## config.mk

```make
export PLATFORM = asap7
export DESIGN_NAME = mem_arbiter
export DESIGN_NICKNAME = d
export VERILOG_FILES = /design/src/rtl/mem_arbiter_pkg.sv /design/src/rtl/mem_arbiter_rr.sv /design/src/rtl/mem_arbiter.sv
export SDC_FILE = /design/constraint.sdc
export NUM_CORES = 1
export LEC_CHECK = 0
export BUFFER_PORTS_ARGS = -buffer_cell BUFx4_ASAP7_75t_R
export CORE_MARGIN = 2.5
export CORE_UTILIZATION = 49
export CORNER = BC
export CTS_CLUSTER_DIAMETER = 10
export DETAILED_ROUTE_END_ITERATION = 12
export GPL_ROUTABILITY_DRIVEN = 0
export PLACE_DENSITY_LB_ADDON = 0.08
export SKIP_CTS_REPAIR_TIMING = 1
export SLEW_MARGIN = 20
export SYNTH_ARGS = -nofsm -noshare
export SYNTH_HDL_FRONTEND = slang
export SYNTH_SLANG_ARGS = --single-unit
```

## constraint.sdc

```tcl
# times in ps, capacitances in fF
create_clock -name clk -period 213 [get_ports clk]
set_input_delay 10.65 -clock clk [delete_from_list [all_inputs] [get_ports clk]]
set_output_delay 10.65 -clock clk [all_outputs]
set_load 2 [all_outputs]
```

## src/rtl/mem_arbiter_pkg.sv

```systemverilog
// Shared CPU defines for the memory arbiter.
// Contents: FSM state encoding, RV32 load/store func3 codes, the idle
// func3 code driven to memory when no command is active, and a helper that
// classifies a func3/address pair as misaligned.
package mem_arbiter_pkg;

  typedef enum logic [1:0] {
    ST_IDLE   = 2'd0,
    ST_ACCESS = 2'd1,
    ST_RESP   = 2'd2
  } arb_state_e;

  localparam logic [2:0] F3_LB  = 3'b000;
  localparam logic [2:0] F3_LH  = 3'b001;
  localparam logic [2:0] F3_LW  = 3'b010;
  localparam logic [2:0] F3_LBU = 3'b100;
  localparam logic [2:0] F3_LHU = 3'b101;
  localparam logic [2:0] F3_SB  = 3'b000;
  localparam logic [2:0] F3_SH  = 3'b001;
  localparam logic [2:0] F3_SW  = 3'b010;

  // Matches no load or store code, so memory ignores the command bus.
  localparam logic [2:0] F3_IDLE = 3'b011;

  // Store codes share their values with LB/LH/LW, so only the load names
  // appear as case items.
  function automatic logic misaligned(input logic [2:0] func3,
                                      input logic [1:0] addr_lo);
    case (func3)
      F3_LW:         return addr_lo != 2'b00;
      F3_LH, F3_LHU: return addr_lo[0];
      default:       return 1'b0;
    endcase
  endfunction

endpackage

```

## src/rtl/mem_arbiter_rr.sv

```systemverilog
// Two-way round-robin grant (combinational).
// Ports: valid0_i/valid1_i request bits, last_grant_i = requester that won
// the previous accept; gnt0_o/gnt1_o one-hot (or zero) grant.
// A lone requester always wins; on contention the requester that did not
// win last time is granted.
module mem_arb_rr (
  input  logic valid0_i,
  input  logic valid1_i,
  input  logic last_grant_i,
  output logic gnt0_o,
  output logic gnt1_o
);

  assign gnt0_o = valid0_i & (~valid1_i | last_grant_i);
  assign gnt1_o = valid1_i & (~valid0_i | ~last_grant_i);

endmodule

```

## src/rtl/mem_arbiter.sv

```systemverilog
// Two-port memory arbiter: core data port (req0) and loader/DMA port (req1)
// share one combinational-read memory. Each transaction takes three cycles:
// IDLE (accept), ACCESS (memory command), RESP (one-cycle response).
// Ports:
//   clk, rst_n                       clock, async active-low reset
//   reqN_valid/ready/addr/wdata/we/func3  request handshake + command, N=0,1
//   rspN_valid/rdata/err             one-cycle response to requester N
//   mem_addr/wdata/func3/write/read  memory command (idle-safe outside ACCESS)
//   mem_rdata                        combinational read data from memory
// Build option: define MEM_ARB_ALIGN_CHK_EN to suppress misaligned word and
// halfword accesses and report them through rspN_err.
module mem_arbiter
  import mem_arbiter_pkg::*;
#(
  parameter int ADDR_W = 32
) (
  input  logic              clk,
  input  logic              rst_n,
  input  logic              req0_valid,
  output logic              req0_ready,
  input  logic [ADDR_W-1:0] req0_addr,
  input  logic [31:0]       req0_wdata,
  input  logic              req0_we,
  input  logic [2:0]        req0_func3,
  input  logic              req1_valid,
  output logic              req1_ready,
  input  logic [ADDR_W-1:0] req1_addr,
  input  logic [31:0]       req1_wdata,
  input  logic              req1_we,
  input  logic [2:0]        req1_func3,
  output logic              rsp0_valid,
  output logic [31:0]       rsp0_rdata,
  output logic              rsp0_err,
  output logic              rsp1_valid,
  output logic [31:0]       rsp1_rdata,
  output logic              rsp1_err,
  output logic [ADDR_W-1:0] mem_addr,
  output logic [31:0]       mem_wdata,
  output logic [2:0]        mem_func3,
  output logic              mem_write,
  output logic              mem_read,
  input  logic [31:0]       mem_rdata
);

  arb_state_e        state_q, state_d;
  logic              last_grant_q;
  logic              owner_q;
  logic [ADDR_W-1:0] addr_q;
  logic [31:0]       wdata_q;
  logic              we_q;
  logic [2:0]        func3_q;
  logic [31:0]       rdata_q;

  logic gnt0, gnt1;
  logic idle_ok;
  logic accept0, accept1, accept;
  logic suppress;

  mem_arb_rr u_rr (
    .valid0_i     (req0_valid),
    .valid1_i     (req1_valid),
    .last_grant_i (last_grant_q),
    .gnt0_o       (gnt0),
    .gnt1_o       (gnt1)
  );

  // Ready is also held low while reset is asserted so every output reads 0.
  assign idle_ok    = (state_q == ST_IDLE) & rst_n;
  assign req0_ready = idle_ok & gnt0;
  assign req1_ready = idle_ok & gnt1;
  assign accept0    = req0_valid & req0_ready;
  assign accept1    = req1_valid & req1_ready;
  assign accept     = accept0 | accept1;

`ifdef MEM_ARB_ALIGN_CHK_EN
  logic err_q;

  assign suppress = misaligned(func3_q, addr_q[1:0]);

  always_ff @(posedge clk or negedge rst_n) begin
    if (!rst_n) begin
      err_q <= 1'b0;
    end else if (state_q == ST_ACCESS) begin
      err_q <= suppress;
    end
  end

  assign rsp0_err = rsp0_valid & err_q;
  assign rsp1_err = rsp1_valid & err_q;
`else
  assign suppress = 1'b0;
  assign rsp0_err = 1'b0;
  assign rsp1_err = 1'b0;
`endif

  always_comb begin
    state_d = state_q;
    case (state_q)
      ST_IDLE:   if (accept) state_d = ST_ACCESS;
      ST_ACCESS: state_d = ST_RESP;
      ST_RESP:   state_d = ST_IDLE;
      default:   state_d = ST_IDLE;
    endcase
  end

  // The command bus is only live in an unsuppressed ACCESS; everywhere else
  // it is parked at the idle code so memory can never see a stray write.
  always_comb begin
    mem_addr  = '0;
    mem_wdata = '0;
    mem_func3 = F3_IDLE;
    mem_write = 1'b0;
    mem_read  = 1'b0;
    if (state_q == ST_ACCESS && !suppress) begin
      mem_addr  = addr_q;
      mem_wdata = wdata_q;
      mem_func3 = func3_q;
      mem_write = we_q;
      mem_read  = ~we_q;
    end
  end

  always_ff @(posedge clk or negedge rst_n) begin
    if (!rst_n) begin
      state_q      <= ST_IDLE;
      last_grant_q <= 1'b1;
      owner_q      <= 1'b0;
      addr_q       <= '0;
      wdata_q      <= '0;
      we_q         <= 1'b0;
      func3_q      <= 3'b000;
      rdata_q      <= '0;
    end else begin
      state_q <= state_d;
      if (accept) begin
        last_grant_q <= accept1;
        owner_q      <= accept1;
        addr_q       <= accept1 ? req1_addr  : req0_addr;
        wdata_q      <= accept1 ? req1_wdata : req0_wdata;
        we_q         <= accept1 ? req1_we    : req0_we;
        func3_q      <= accept1 ? req1_func3 : req0_func3;
      end
      if (state_q == ST_ACCESS) begin
        rdata_q <= (we_q || suppress) ? 32'h0 : mem_rdata;
      end
    end
  end

  assign rsp0_valid = (state_q == ST_RESP) & ~owner_q;
  assign rsp1_valid = (state_q == ST_RESP) &  owner_q;
  assign rsp0_rdata = rsp0_valid ? rdata_q : 32'h0;
  assign rsp1_rdata = rsp1_valid ? rdata_q : 32'h0;

endmodule

```

* Yosys cells after proc, flatten, opt, wreduce, memory -nomap -nowiden
Index checks and enable logic that the tools add are counted.
** Storage, ports and cells
- Logic and storage cells :: 43
- Output and inout port bits :: 139
- Register bits :: 104
** Cells by class
- Bitwise logic cells :: 17
- Muxes and demuxes :: 14
- Reduce and logical (&&, ||, !) cells :: 1
- Equal/unequal tests :: 3
** Operators with widths (count)
- $mux W32 :: 7
- $and A1 B1 Y1 :: 9
- $mux W3 :: 2
- $not A1 Y1 :: 5
- $pmux W2 S2 :: 1
- $mux W1 :: 3
- $or A1 B1 Y1 :: 3
- $eq A2 B1 Y1 const B :: 1
- $eq A2 B2 Y1 const B :: 1
- $logic_not A2 Y1 :: 1
- $mux W2 :: 1
- $ne A2 B2 Y1 const B :: 1

* Longest topological paths before layout
Gate-level depths: netlist of the first run.
- Word-level depth :: 8
- Mapped depth :: 9
- Mapped depth without buffers :: 5

* Modules after synthesis
A second synthesis of the first run with hierarchy kept.
** Second synthesis, totals
- Cell total of the unflattened synthesis :: 620
- Area total of the unflattened synthesis :: 89.273 µm²
** Modules (own cells, without submodules)
- mem_arbiter :: times used 1, sequential area each 39.424 µm², area an instance 88.996 µm², cells an instance 617
- mem_arb_rr :: times used 1, sequential area each 0.000 µm², area an instance 0.277 µm², cells an instance 3

* Worst setup path after synthesis of the first run
Ideal clock, no wire load.
- Kind :: flip-flop to flip-flop
- Start point :: register state_q[0]
- End point :: register rdata_q[10]
- Buffers on the path :: 1
- Cell stages (with the launch flop) :: 7
- Arrival time :: 157.8 ps
- Period minus slack after synthesis :: 172.5 ps
- Slack :: 40.5 ps
- Path through :: DFFASRHQNx1 > INVx1 > NAND2x2 > INVx2 > BUFx2 > AND3x1 > AO21x1
** On the way
- Cells in the longest elaborated chain, start to end :: 1
** Ends and longest elaborated chain
- from (decl) :: line mem_arbiter.sv:45 : arb_state_e state_q, state_d;
- from (signal assigned) :: line mem_arbiter.sv:134 : state_q <= state_d;
- $eq A2 B1 Y1 :: line mem_arbiter.sv:143 : if (state_q == ST_ACCESS) begin
- to (signal assigned) :: line mem_arbiter.sv:144 : rdata_q <= (we_q || suppress) ? 32'h0 : mem_rdata;
- to (decl) :: line mem_arbiter.sv:52 : logic [31:0] rdata_q;
Every way passes these cells.
A chain may end at the register's enable or synchronous reset.

* Final worst setup path of the first run
- Start point :: register state_q[1]
- End point :: output port rsp0_rdata[20]
** On the way
- Cells in the longest elaborated chain, start to end :: 3
** Ends and longest elaborated chain
- $eq A2 B2 Y1 :: line mem_arbiter.sv:149 : assign rsp0_valid = (state_q == ST_RESP) & ~owner_q;
- $and A1 B1 Y1 :: line mem_arbiter.sv:149
- $mux W32 :: line mem_arbiter.sv:151 : assign rsp0_rdata = rsp0_valid ? rdata_q : 32'h0;
- to (decl) :: line mem_arbiter.sv:32 : output logic [31:0] rsp0_rdata,
Every way passes these cells.

==> summary.md, run 1 <==
| Metric | Value |
|---|---|
| Detailed-placement wirelength estimate | `approximately 2.2 mm` |
| Final count of negative-setup-slack endpoints | `86` |
| Clock Skews | `between 3 and 4 ps` |
| First-pass GRT wire length | `~4 mm` |
| Largest driver fanout on the critical path | `18` |
| Post-route cell area | `155 sq um` |
| Top cells by area, synth | `DFFASRHQNx1_ASAP7_75t_R 44%, NOR2x1_ASAP7_75t_R 13%, AOI22x1_ASAP7_75t_R 11%` |
| TritonCTS Buffers | `9` |
| Endpoint arrival time on the critical path | `roughly 220 ps` |
| # nets final | `1,445` |
| H-tree levels | `3` |
| Storage element area | `around 39 sq um` |
| Total power divided by cell area | `about 18,000 nW/um^2` |
| Routed len/inst | `about 2.4 um` |
| Required time of the worst setup path | `202 ps` |
| Dominant cell type by area after synthesis | `DFFASRHQNx1_ASAP7_75t_R` |
| Setup slack after layout | `-15.1 ps` |
| Remaining max-slew budget at the tightest pin | `53.0%` |
| Number of global-route vias before repair | `roughly 6,800` |
| Routed Antenna Nets | `0` |
| Drt first-iter violations | `between 150 and 200` |
| Ratio of cells with drive above 1 in the final layout | `about 53%` |
| Detailed-routing iteration count for the pre-antenna-repair pass | `4` |
| Worst min-delay path category | `in2reg` |
| Area of the mapped netlist | `approximately 89 sq um` |
| Peak clock frequency supported by timing | `approximately 4400 MHz` |
| Hold-critical path depth | `3` |
| Yosys warning count | `1` |
| Worst hold-check slack | `-22.7 ps` |
| RSZ-0062 raised after global routing | `true` |
| Gr usage total | `approximately a tenth` |
| DIE AREA | `341 sq um` |
| Synthesized netlist cell count | `618` |
| Number of fill cells in the layout | `approximately 670` |
| Floorplan Core Area | `between 150 and 200 sq um` |
| Critical path start-end classification | `reg2out` |
| Post-detailed-routing wire length | `around 3.2 mm` |
| Kind of launch point of the worst setup path | `flop` |
| Final count of pins violating max slew | `0` |
| Synthesis-stage register bit count | `approximately 100` |
| Clock buffer depth | `2` |
| Clock sink count | `roughly 100` |
| Synthesis-to-layout area growth | `74.0%` |
| Unique cell type count in the Yosys netlist | `22` |
| Violations in the final reports | `hold timing, setup timing` |
| Multi-input gate area in the final layout | `about 46 sq um` |
| R2R cell count | `7` |
| Via total after detailed routing | `roughly 8,800` |
| Total number of placement rows | `49` |
| Transition at the pin with the smallest max-transition slack | `about 150 ps` |
| CP endpoint kind | `output port` |
| Total cell area at the placement stage | `about 130 sq um` |
| Post-Layout Cell Count | `between 1,000 and 1,500` |
| Leakage power summed over all cells | `approximately 0.089 uW` |
| Detailed-route vias per instance | `around 6.4` |
| Number of buffers inserted by port buffering | `about 310` |
| Final number of hold-violating endpoints | `99` |
| Largest net degree at the start of global routing | `about 110` |
| Placed Instances | `between 1,000 and 1,500` |
| Power consumption | `2730 uW` |
| Maximum vdd ir drop | `6.51 mV` |
| Number of max-cap violations | `0` |
| Starting Density | `between 50% and 60%` |
| Die Ht | `around 18 um` |
| Final critical-path share of the clock period | `107%` |
| Synthesized area per cell | `0.144 sq um` |
| Worst-path clk slew | `24 ps` |
| Die width | `~18 um` |
| TritonCTS clock tree | `done` |
| Share of the yosys chip area belonging to registers | `between 40% and 50%` |
| Status | `finished, violations left` |
| Global route total overflow | `0` |
| Antenna fix cells | `0` |
| Number of top-level pins | `approximately 310` |
| Worst-Skew Late Latency | `around 50 ps` |
| Top cell type's share of synthesized area | `44.4%` |
| Final critical delay including setup and external delays | `228 ps` |
| Cell chosen for the clock root | `BUFx4_ASAP7_75t_R` |
| Count of unresolved DRC violations after routing | `0` |
| Post-placement worst setup slack | `around 23 ps` |
-- cells by family after synthesis --
| family | synth area share (%) |
|---|---|
| buffers and inverters | 7.80 |
| other | 0.0985 |
| AOI/OAI and AO/OA | 24.0 |
| DFF | 44.4 |
| and+or+nand+nor | 23.7 |
-- Yosys cell counts --
cell                     number
NOR2x1_ASAP7_75t_R          130
DFFASRHQNx1_ASAP7_75t_R     104
NAND2x1_ASAP7_75t_R          70
AOI21x1_ASAP7_75t_R          68
AOI22x1_ASAP7_75t_R          68
BUFx2_ASAP7_75t_R            41
INVx1_ASAP7_75t_R            40
AND3x1_ASAP7_75t_R           34
AO21x1_ASAP7_75t_R           33
BUFx3_ASAP7_75t_R            14
BUFx12f_ASAP7_75t_R           2
BUFx6f_ASAP7_75t_R            2
OAI21x1_ASAP7_75t_R           2
OR3x1_ASAP7_75t_R             2
AO211x2_ASAP7_75t_R           1
INVx2_ASAP7_75t_R             1
INVx4_ASAP7_75t_R             1
NAND2x2_ASAP7_75t_R           1
NAND3x2_ASAP7_75t_R           1
OA211x2_ASAP7_75t_R           1
TIEHIx1_ASAP7_75t_R           1
TIELOx1_ASAP7_75t_R           1
-- worst paths after layout --
kind	start	end	slack, ps
hold reg to reg	last_grant_q	last_grant_q	38
max in group asynchronous	rst_n	last_grant_q	152
setup / recovery	state_q[1]	rsp0_rdata[20]	-15
setup reg to reg	state_q[0]	wdata_q[19]	-4
min in group asynchronous	rst_n	rdata_q[28]	-5
hold / removal	req1_addr[21]	addr_q[21]	-23
-- power breakdown --
part	switching [uW]	internal [uW]	total (uW)	leakage (uW)
clock network	264	141	405	0.00121
registers	234	912	1150	0.0122
logic	547	631	1180	0.0759
-- flip-flops by register name, summed over array words and instances (netlist names) --
register	cells
addr_q	32
rdata_q	32
wdata_q	32
func3_q	3
state_q	2
last_grant_q	1
owner_q	1
we_q	1
-- per-layer routing --
layer,global-route usage [%],wire (um),vias up
M2,17.7,917,4582
M5,7.27,320,0
M1,-,-,3237
M3,15.1,1500,753
M6,0,0,0
M4,7.48,504,201
M7,0,0,-
-- layout make-up --
type	instances	area share, %
Clock buffer	10	0.708
Clock inverter	6	0.330
Inverter	42	1.29
Multi-Input combinational cell	411	29.6
Sequential cell	104	25.5
Tap cell	98	1.85
Tie cell	106	3.00
Timing Repair Buffer	598	37.7
Timing Repair inverter	1	0.0566
-- through the flow --
stage          utilization, %  hold WS, ps  TNS, ps
2_1_floorplan               -        -15.1        0
3_3_place_gp             71.2         33.4        0
3_5_place_dp             71.2         33.8        0
4_1_cts                  72.1        -23.4    -3009
5_1_grt                  87.2        -25.3    -2003
6_report                 87.2        -22.7     -690
-- cell usage in the layout (no fill, tap or decap), types with 44 or more instances in the layout --
master / instances
AOI21x1_ASAP7_75t_R: 68
AOI22x1_ASAP7_75t_R: 68
BUFx2_ASAP7_75t_R: 230
BUFx4_ASAP7_75t_R: 254
BUFx4f_ASAP7_75t_R: 46
DFFASRHQNx1_ASAP7_75t_R: 104
NAND2x1_ASAP7_75t_R: 57
NOR2x1_ASAP7_75t_R: 86
NOR2x2_ASAP7_75t_R: 44
TIEHIx1_ASAP7_75t_R: 104
-- critical path, cell delays in order, from the launching register on --
cell and delay [ps]:
DFFASRHQNx1_ASAP7_75t_R 45, BUFx3_ASAP7_75t_R 20, BUFx3_ASAP7_75t_R 14, OR3x1_ASAP7_75t_R 26
BUFx6f_ASAP7_75t_R 21, NOR2x1_ASAP7_75t_R 11, BUFx4_ASAP7_75t_R 20
Note: power is estimated with default switching activity, not from simulation.
==> run 2, diff against run 1 <==
--- a/config.mk
+++ b/config.mk
@@ -12,6 +12,7 @@
 export CTS_CLUSTER_DIAMETER = 10
 export DETAILED_ROUTE_END_ITERATION = 12
 export GPL_ROUTABILITY_DRIVEN = 0
+export MAX_ROUTING_LAYER = M5
 export PLACE_DENSITY_LB_ADDON = 0.08
 export SKIP_CTS_REPAIR_TIMING = 1
 export SLEW_MARGIN = 20
==> run 2 against run 1 <==
Net effect:
- the run still ends with hold timing, setup timing unresolved
- combinational power is 7% lower
- sequential cell count stayed put
- clock power is 7.7% lower
- global-route usage increased by 3.1 points
- largest cell class unchanged
- highest routed layer unchanged
==> summary.md, run 2 (synthesized netlist as in run 1, its figures left out) <==
| Metric | Value |
|---|---|
| Drt first-iter violations | `208 (+11%)` |
| Setup slack after layout | `-22.3 ps (-7.14 ps)` |
| Final number of hold-violating endpoints | `65 (-34%)` |
| Total number of placement rows | `49 (unchanged)` |
| First-pass GRT wire length | `4.06 mm (+0.74%)` |
| RSZ-0062 raised after global routing | `true` |
| Power consumption | `2610 uW (-4.4%)` |
| Number of buffers inserted by port buffering | `308 (unchanged)` |
| Largest driver fanout on the critical path | `70 (+52)` |
| Count of unresolved DRC violations after routing | `0 (unchanged)` |
| Commonest cells after routing, fill and taps aside | `265 x BUFx4_ASAP7_75t_R, 232 x BUFx2_ASAP7_75t_R, 108 x NOR2x1_ASAP7_75t_R` |
| Status | `finished, violations left` |
| Largest regs | `addr_q (32), rdata_q (32), wdata_q (32)` |
| Die Ht | `18.5 um (unchanged)` |
| Antenna fix cells | `0 (unchanged)` |
| Final critical delay including setup and external delays | `235 ps (+7.14 ps)` |
| Detailed-placement wirelength estimate | `2.21 mm (+1.2%)` |
| Routed M2 length | `933 um (+1.7%)` |
| Cell with the most instances on the worst path | `BUFx3_ASAP7_75t_R` |
| Floorplan Core Area | `177 sq um (unchanged)` |
| Synthesis-to-layout area growth | `70.2%` |
| Final count of negative-setup-slack endpoints | `109 (+27%)` |
| Critical path start-end classification | `reg2reg` |
| Clock buffer depth | `2 (unchanged)` |
| Detailed-routing iteration count for the pre-antenna-repair pass | `4 (unchanged)` |
| Required time of the worst setup path | `251 ps (+48 ps)` |
| Total cell area at the placement stage | `126 sq um (about the same)` |
| Via total after detailed routing | `8,705 (-0.78%)` |
| Ratio of cells with drive above 1 in the final layout | `50.4% (-2.9 points)` |
| Kind of launch point of the worst setup path | `flop` |
| Starting Density | `50.1% (unchanged)` |
| Gr usage total | `12.5% (+3.1 points)` |
| Delay contributed by the slowest stage of the critical path | `51 ps (+5 ps)` |
| Clock sink count | `104 (unchanged)` |
| DIE AREA | `341 sq um (unchanged)` |
| Top routing layer used | `M5` |
| Post-route cell area | `151 sq um (-2.2%)` |
| CP endpoint kind | `flop` |
| Worst path buffer plus inverter count | `3 (-1)` |
| Peak clock frequency supported by timing | `4250 MHz (-3.0%)` |
| Transition at the pin with the smallest max-transition slack | `173 ps (+22.4 ps)` |
| Routed len/inst | `2.36 um (+0.13%)` |
| Most common library cell in the layout ignoring fill and taps | `BUFx4_ASAP7_75t_R` |
| Remaining max-slew budget at the tightest pin | `45.9% (-7.0 points)` |
| Cell with the largest stage delay on the worst path | `DFFASRHQNx1_ASAP7_75t_R` |
| TritonCTS Buffers | `9 (unchanged)` |
| R2r setup slk | `-22 ps (-19 ps)` |
| Worst min-delay path category | `in2reg` |
| Final count of pins violating max slew | `0 (unchanged)` |
| Clock Skews | `3.74 ps (+0.520 ps)` |
| H-tree levels | `3 (unchanged)` |
| Die width | `18.5 um (unchanged)` |
| Violations in the final reports | `hold timing, setup timing` |
| Number of fill cells in the layout | `753 (+13%)` |
| Maximum vdd ir drop | `5.55 mV (-15%)` |
| Cell chosen for the clock root | `BUFx4_ASAP7_75t_R` |
| Worst hold-check slack | `-22.6 ps (+0.0702 ps)` |
| Number of global-route vias before repair | `6,690 (-1.4%)` |
| Endpoint arrival time on the critical path | `273 ps (+55 ps)` |
| Number of max-cap violations | `0 (unchanged)` |
| Routed Antenna Nets | `0 (unchanged)` |
| Final critical-path share of the clock period | `110% (+3.4 points)` |
| Largest delay share family, worst path | `buffers and inverters` |
| Sum of M3 wire segment lengths after detailed routing | `1.46 mm (-2.9%)` |
| Largest net degree at the start of global routing | `105 (unchanged)` |
| Sum of M4 wire segment lengths after detailed routing | `501 um (-0.60%)` |
| Global route total overflow | `0 (unchanged)` |
| TritonCTS clock tree | `done` |
| Leakage power summed over all cells | `0.0858 uW (-3.9%)` |
| Worst-path clk slew | `23 ps (about the same)` |
| Worst-Skew Late Latency | `50 ps (about the same)` |
| Post-detailed-routing wire length | `3.23 mm (-0.52%)` |
| Total power divided by cell area | `17,300 nW/um^2 (-2.3%)` |
| Number of top-level pins | `311 (unchanged)` |
| Cell Chain, Critical Path | `BUFx3, NAND3x2, AO211x2, BUFx3, BUFx24, NAND2x1, AOI22x1` |
| Detailed-route vias per instance | `6.37 (-0.12%)` |
| # nets final | `1,437 (-0.55%)` |
==> run 2: cell types whose count changed in the layout (fill, tap and decap cells not counted), sizes merged <==
cell  delta
INV      -3
BUF      -6
==> run 2: metrics by stage <==
step | util [%] | TNS [ps] | std cells | worst slack [ps] | hold WS (ps)
global placement | 71.1 | 0 | 1093 | 26.9 | 33.4
global route | 85.3 | -1142 | 1367 | -17.8 | -25.4
floorplan | - | 0 | 722 | 40.5 | -15.1
CTS | 71.9 | -2479 | 1108 | -29.6 | -23.7
finish | 85.3 | -743 | 1367 | -22.3 | -22.6
detailed placement | 71.1 | 0 | 1093 | 24.9 | 33.8
==> run 2: final cells by class <==
type                       count  area [sq um]  share of cell area, %
clock buffer                  12          1.14                  0.752
clock inverter                 3         0.233                  0.154
timing repair inverter         1        0.0875                 0.0579
timing repair buffer         590          57.1                   37.8
inverter                      42          1.97                   1.30
tap                           98          2.86                   1.89
multi-input combinational    411          43.7                   28.9
tie                          106          4.64                   3.07
sequential                   104          39.4                   26.1
==> run 2: final timing paths <==
path,start,cells after the start,end
setup / recovery,state_q[0],7,addr_q[28]
hold / removal,req1_addr[11],3,addr_q[11]
setup reg to reg,state_q[0],7,addr_q[28]
hold reg to reg,last_grant_q,1,last_grant_q
max in group asynchronous,rst_n,3,last_grant_q
min in group asynchronous,rst_n,3,wdata_q[5]
==> run 2: report_power, final <==
group	switching [uW]	total, uW	internal, uW
Sequential	218	1130	912
Combinational	520	1100	584
Clock	246	374	128
==> run 2: worst register-to-register path, stage delays in order (launching register included) <==
cell                     delay [ps]
DFFASRHQNx1_ASAP7_75t_R          51
BUFx3_ASAP7_75t_R                20
NAND3x2_ASAP7_75t_R               9
AO211x2_ASAP7_75t_R              25
BUFx3_ASAP7_75t_R                18
BUFx24_ASAP7_75t_R               23
NAND2x1_ASAP7_75t_R              63
AOI22x1_ASAP7_75t_R              15
==> run 2: per-layer routing <==
metal | global-route usage [%] | vias up
M1 | - | 3220
M2 | 18.9 | 4545
M3 | 15.8 | 748
M4 | 6.35 | 192
M5 | 7.05 | 0
M6 | - | 0
M7 | - | -
==> run 3, diff against run 2 <==
--- a/config.mk
+++ b/config.mk
@@ -5,9 +5,10 @@
 export SDC_FILE = /design/constraint.sdc
 export NUM_CORES = 1
 export LEC_CHECK = 0
+export ABC_AREA = 1
 export BUFFER_PORTS_ARGS = -buffer_cell BUFx4_ASAP7_75t_R
 export CORE_MARGIN = 2.5
-export CORE_UTILIZATION = 49
+export CORE_UTILIZATION = 45
 export CORNER = BC
 export CTS_CLUSTER_DIAMETER = 10
 export DETAILED_ROUTE_END_ITERATION = 12
==> run 3 against run 2 <==
Net effect:
- largest power group is now combinational logic
- register-to-register slack improved by 17 ps
- critical path depth fell by 3
- the flow still finishes with violations (hold timing, setup timing)
- via count is 13% higher
- critical endpoint is now rsp1_rdata[2]
- largest cell class unchanged
- cell count increased by 27%
- clock-buffer cell count decreased by 2
- power is 59% higher
- setup slack improved by 15 ps
- global-route usage shrank 1.2 points
- fmax is 6.9% higher
==> summary.md, run 3 <==
| Metric | Value |
|---|---|
| Floorplan Core Area | `226 sq um (+28%)` |
| Remaining max-slew budget at the tightest pin | `48.0% (+2.1 points)` |
| Endpoint arrival time on the critical path | `209 ps (-63 ps)` |
| Most frequent cell after synthesis | `INVx1_ASAP7_75t_R` |
| Synthesis-stage register bit count | `104 (unchanged)` |
| Final critical delay including setup and external delays | `220 ps (-15.1 ps)` |
| Most common library cell in the layout ignoring fill and taps | `BUFx4_ASAP7_75t_R` |
| Delay contributed by the slowest stage of the critical path | `56 ps (+5 ps)` |
| Number of max-cap violations | `0 (unchanged)` |
| Dominant cell type by area after synthesis | `DFFASRHQNx1_ASAP7_75t_R` |
| Portion of total power attributed to the clock network | `10.4% (-3.9 points)` |
| Final number of hold-violating endpoints | `35 (-46%)` |
| Detailed-route vias per instance | `5.68 (-11%)` |
| Reg-to-reg startpoint | `state_q[0]` |
| Post-synth top flop | `DFFASRHQNx1_ASAP7_75t_R` |
| Number of fill cells in the layout | `1,179 (+57%)` |
| Status | `finished, violations left` |
| Antenna fix cells | `0 (unchanged)` |
| Flop pwr share | `35.7% (-7.6 points)` |
| Share of the yosys chip area belonging to registers | `37.4% (-7.0 points)` |
| Clock sink count | `104 (unchanged)` |
| Routed Antenna Nets | `0 (unchanged)` |
| Total Neg Setup Slack | `-127 ps (+616 ps)` |
| Largest regs | `addr_q (32), rdata_q (32), wdata_q (32)` |
| Critical path start-end classification | `reg2out` |
| Final core occ | `77.0% (-8.4 points)` |
| Yosys warning count | `1 (unchanged)` |
| Violations in the final reports | `hold timing, setup timing` |
| Cell Chain, Critical Path | `AND3x1, BUFx10, AND2x2, BUFx4` |
| Number of global-route vias before repair | `7,732 (+16%)` |
| Final count of pins violating max slew | `0 (unchanged)` |
| Gr usage total | `11.3% (-1.2 points)` |
| Kind of launch point of the worst setup path | `flop` |
| Worst-Skew Late Latency | `50 ps (about the same)` |
| Maximum vdd ir drop | `8.81 mV (+59%)` |
| Die width | `20.3 um (+10%)` |
| Worst setup path start | `state_q[0]` |
| TritonCTS Buffers | `9 (unchanged)` |
| Worst min-delay path category | `in2reg` |
| Via total after detailed routing | `9,867 (+13%)` |
| Count of unresolved DRC violations after routing | `0 (unchanged)` |
| Synthesized area per cell | `0.114 sq um (-21%)` |
| Total net switching power | `1690 uW (+71%)` |
| Post-detailed-routing wire length | `3.49 mm (+8.0%)` |
| Unique cell type count in the Yosys netlist | `17 (-23%)` |
| H-tree levels | `3 (unchanged)` |
| Number of buffers inserted by port buffering | `308 (unchanged)` |
| Detailed-placement wirelength estimate | `2.40 mm (+8.6%)` |
| Commonest cells after routing, fill and taps aside | `293 x BUFx4_ASAP7_75t_R, 290 x BUFx2_ASAP7_75t_R, 240 x INVx1_ASAP7_75t_R` |
| Largest net degree at the start of global routing | `78 (-26%)` |
| Starting Density | `46.7% (-3.5 points)` |
| Final count of negative-setup-slack endpoints | `30 (-72%)` |
| DIE AREA | `413 sq um (+21%)` |
| Sum of M3 wire segment lengths after detailed routing | `1.56 mm (+7.1%)` |
| Multi-input gate area in the final layout | `54.5 sq um (+25%)` |
| Leakage power summed over all cells | `0.100 uW (+17%)` |
| Net switching share of the total power | `40.5% (+2.8 points)` |
| Die Ht | `20.3 um (+10%)` |
| Setup slack after layout | `-7.14 ps (+15.1 ps)` |
| Top cell type's share of synthesized area | `37.4% (-7.0 points)` |
| Total number of placement rows | `55 (+12%)` |
| Routed len/inst | `2.01 um (-15%)` |
| TritonCTS clock tree | `done` |
| RSZ-0062 raised after global routing | `true` |
| Worst hold-check slack | `-11.4 ps (+11.2 ps)` |
| Final critical-path share of the clock period | `103% (-7.1 points)` |
| Synthesized netlist cell count | `926 (+50%)` |
| # nets final | `1,795 (+25%)` |
| First-pass GRT wire length | `4.50 mm (+11%)` |
| Clock Skews | `3.15 ps (-0.591 ps)` |
| Top cells by area, synth | `DFFASRHQNx1_ASAP7_75t_R 37%, OAI21x1_ASAP7_75t_R 15%, NAND2x1_ASAP7_75t_R 11%` |
| Total power divided by cell area | `23,900 nW/um^2 (+38%)` |
| Cell with the largest stage delay on the worst path | `DFFASRHQNx1_ASAP7_75t_R` |
| FFs w/ async S/R, synth | `100% (unchanged)` |
| Hold path start | `req0_wdata[0]` |
| Storage element area | `39.4 sq um (unchanged)` |
| Total internal power | `2470 uW (+52%)` |
| Number of top-level pins | `311 (unchanged)` |
| Combinational Power Share | `53.9% (+12 points)` |
| Detailed-routing iteration count for the pre-antenna-repair pass | `4 (unchanged)` |
| Synthesis-to-layout area growth | `65.0%` |
| Ratio of cells with drive above 1 in the final layout | `50.1% (-0.31 points)` |
| Sum of M4 wire segment lengths after detailed routing | `474 um (-5.4%)` |
| Routed M2 length | `1.15 mm (+23%)` |
| Clock buffer depth | `2 (unchanged)` |
| Largest driver fanout on the critical path | `33 (-53%)` |
| Worst-path clk slew | `24 ps (about the same)` |
| Transition at the pin with the smallest max-transition slack | `166 ps (-6.58 ps)` |
| Peak clock frequency supported by timing | `4540 MHz (+6.9%)` |
| Drt first-iter violations | `191 (-8.2%)` |
| Global route total overflow | `0 (unchanged)` |
| CP endpoint kind | `output port` |
| Area of the mapped netlist | `106 sq um (+19%)` |
| Cell chosen for the clock root | `BUFx4_ASAP7_75t_R` |
| Required time of the worst setup path | `202 ps (-48 ps)` |
| List of most frequent post-synthesis cells | `242 x INVx1_ASAP7_75t_R, 139 x OAI21x1_ASAP7_75t_R, 138 x NAND2x1_ASAP7_75t_R` |
## run 3: changes by cell type after synthesis, sizes merged, moves of 2 or more
| cell | change |
|---|---|
| INV | +200 |
| OAI21 | +137 |
| AND2 | +132 |
| AOI22 | -68 |
| NAND2 | +67 |
| AOI21 | -65 |
| NOR2 | -61 |
| AO22 | +32 |
| AND3 | -31 |
| AO21 | -31 |
| OR3 | -2 |
## run 3: final cells by class
class,count,area share [%]
Clock buffer,10,0.662
Clock inverter,6,0.687
Inverter,242,6.12
Multi-Input combinational cell,520,31.3
Sequential cell,104,22.6
Tap cell,110,1.84
Tie cell,106,2.66
Timing Repair Buffer,640,34.1
## run 3: per-stage QoR
stage	instances	setup WS, ps	instance area, sq um	total power [uW]
after floorplan	1030	30.2	110	2780
after global placement	1410	24.0	143	3260
after detailed placement	1410	19.6	143	3270
after CTS	1426	-39.8	145	3690
after global routing	1738	-16.0	174	4310
final	1738	-7.14	174	4160
## run 3: final timing paths
path | slack, ps | to | depth (start not counted)
min in group asynchronous | 8 | state_q[1] | 5
worst min register to register | 52 | owner_q | 2
worst min-delay path | -11 | wdata_q[0] | 5
worst max register to register | -6 | addr_q[20] | 7
max in group asynchronous | 130 | addr_q[14] | 5
worst max-delay path | -7 | rsp1_rdata[2] | 4
## run 3: critical path, delay by kind of cell, from the launching register on
kind                   cells  cell delay [ps]
DFF                        1               56
buffers and inverters      2               40
and+or+nand+nor            2               48
## run 3: cell families (layout without fill, tap and decap cells)
group | after synthesis | count (layout) | share of synthesized area, %
compound gates | 176 | 176 | 19.8
flops | 104 | 104 | 37.4
simple gates | 344 | 344 | 28.6
buf+inv | 300 | 898 | 14.1
other cells | 2 | 106 | 0.0829
## run 3: per-layer routing
layer	global-route usage (%)	vias up	part of all wire, %
M3	14.8	610	45
M2	17.1	5087	33
M5	5.66	0	8.7
M4	5.90	191	14
M6	-	0	0
M7	-	-	0
M1	-	3979	-
## run 3: power by group through the flow
| stage | Clock [uW] | Combinational (uW) | Sequential [uW] |
|---|---|---|---|
| 2_1_floorplan | 0 | 1330 | 1450 |
| 3_3_place_gp | 0 | 1780 | 1480 |
| 3_5_place_dp | 0 | 1790 | 1480 |
| 4_1_cts | 438 | 1800 | 1460 |
| 5_1_grt | 455 | 2350 | 1510 |
| 6_report | 434 | 2240 | 1480 |
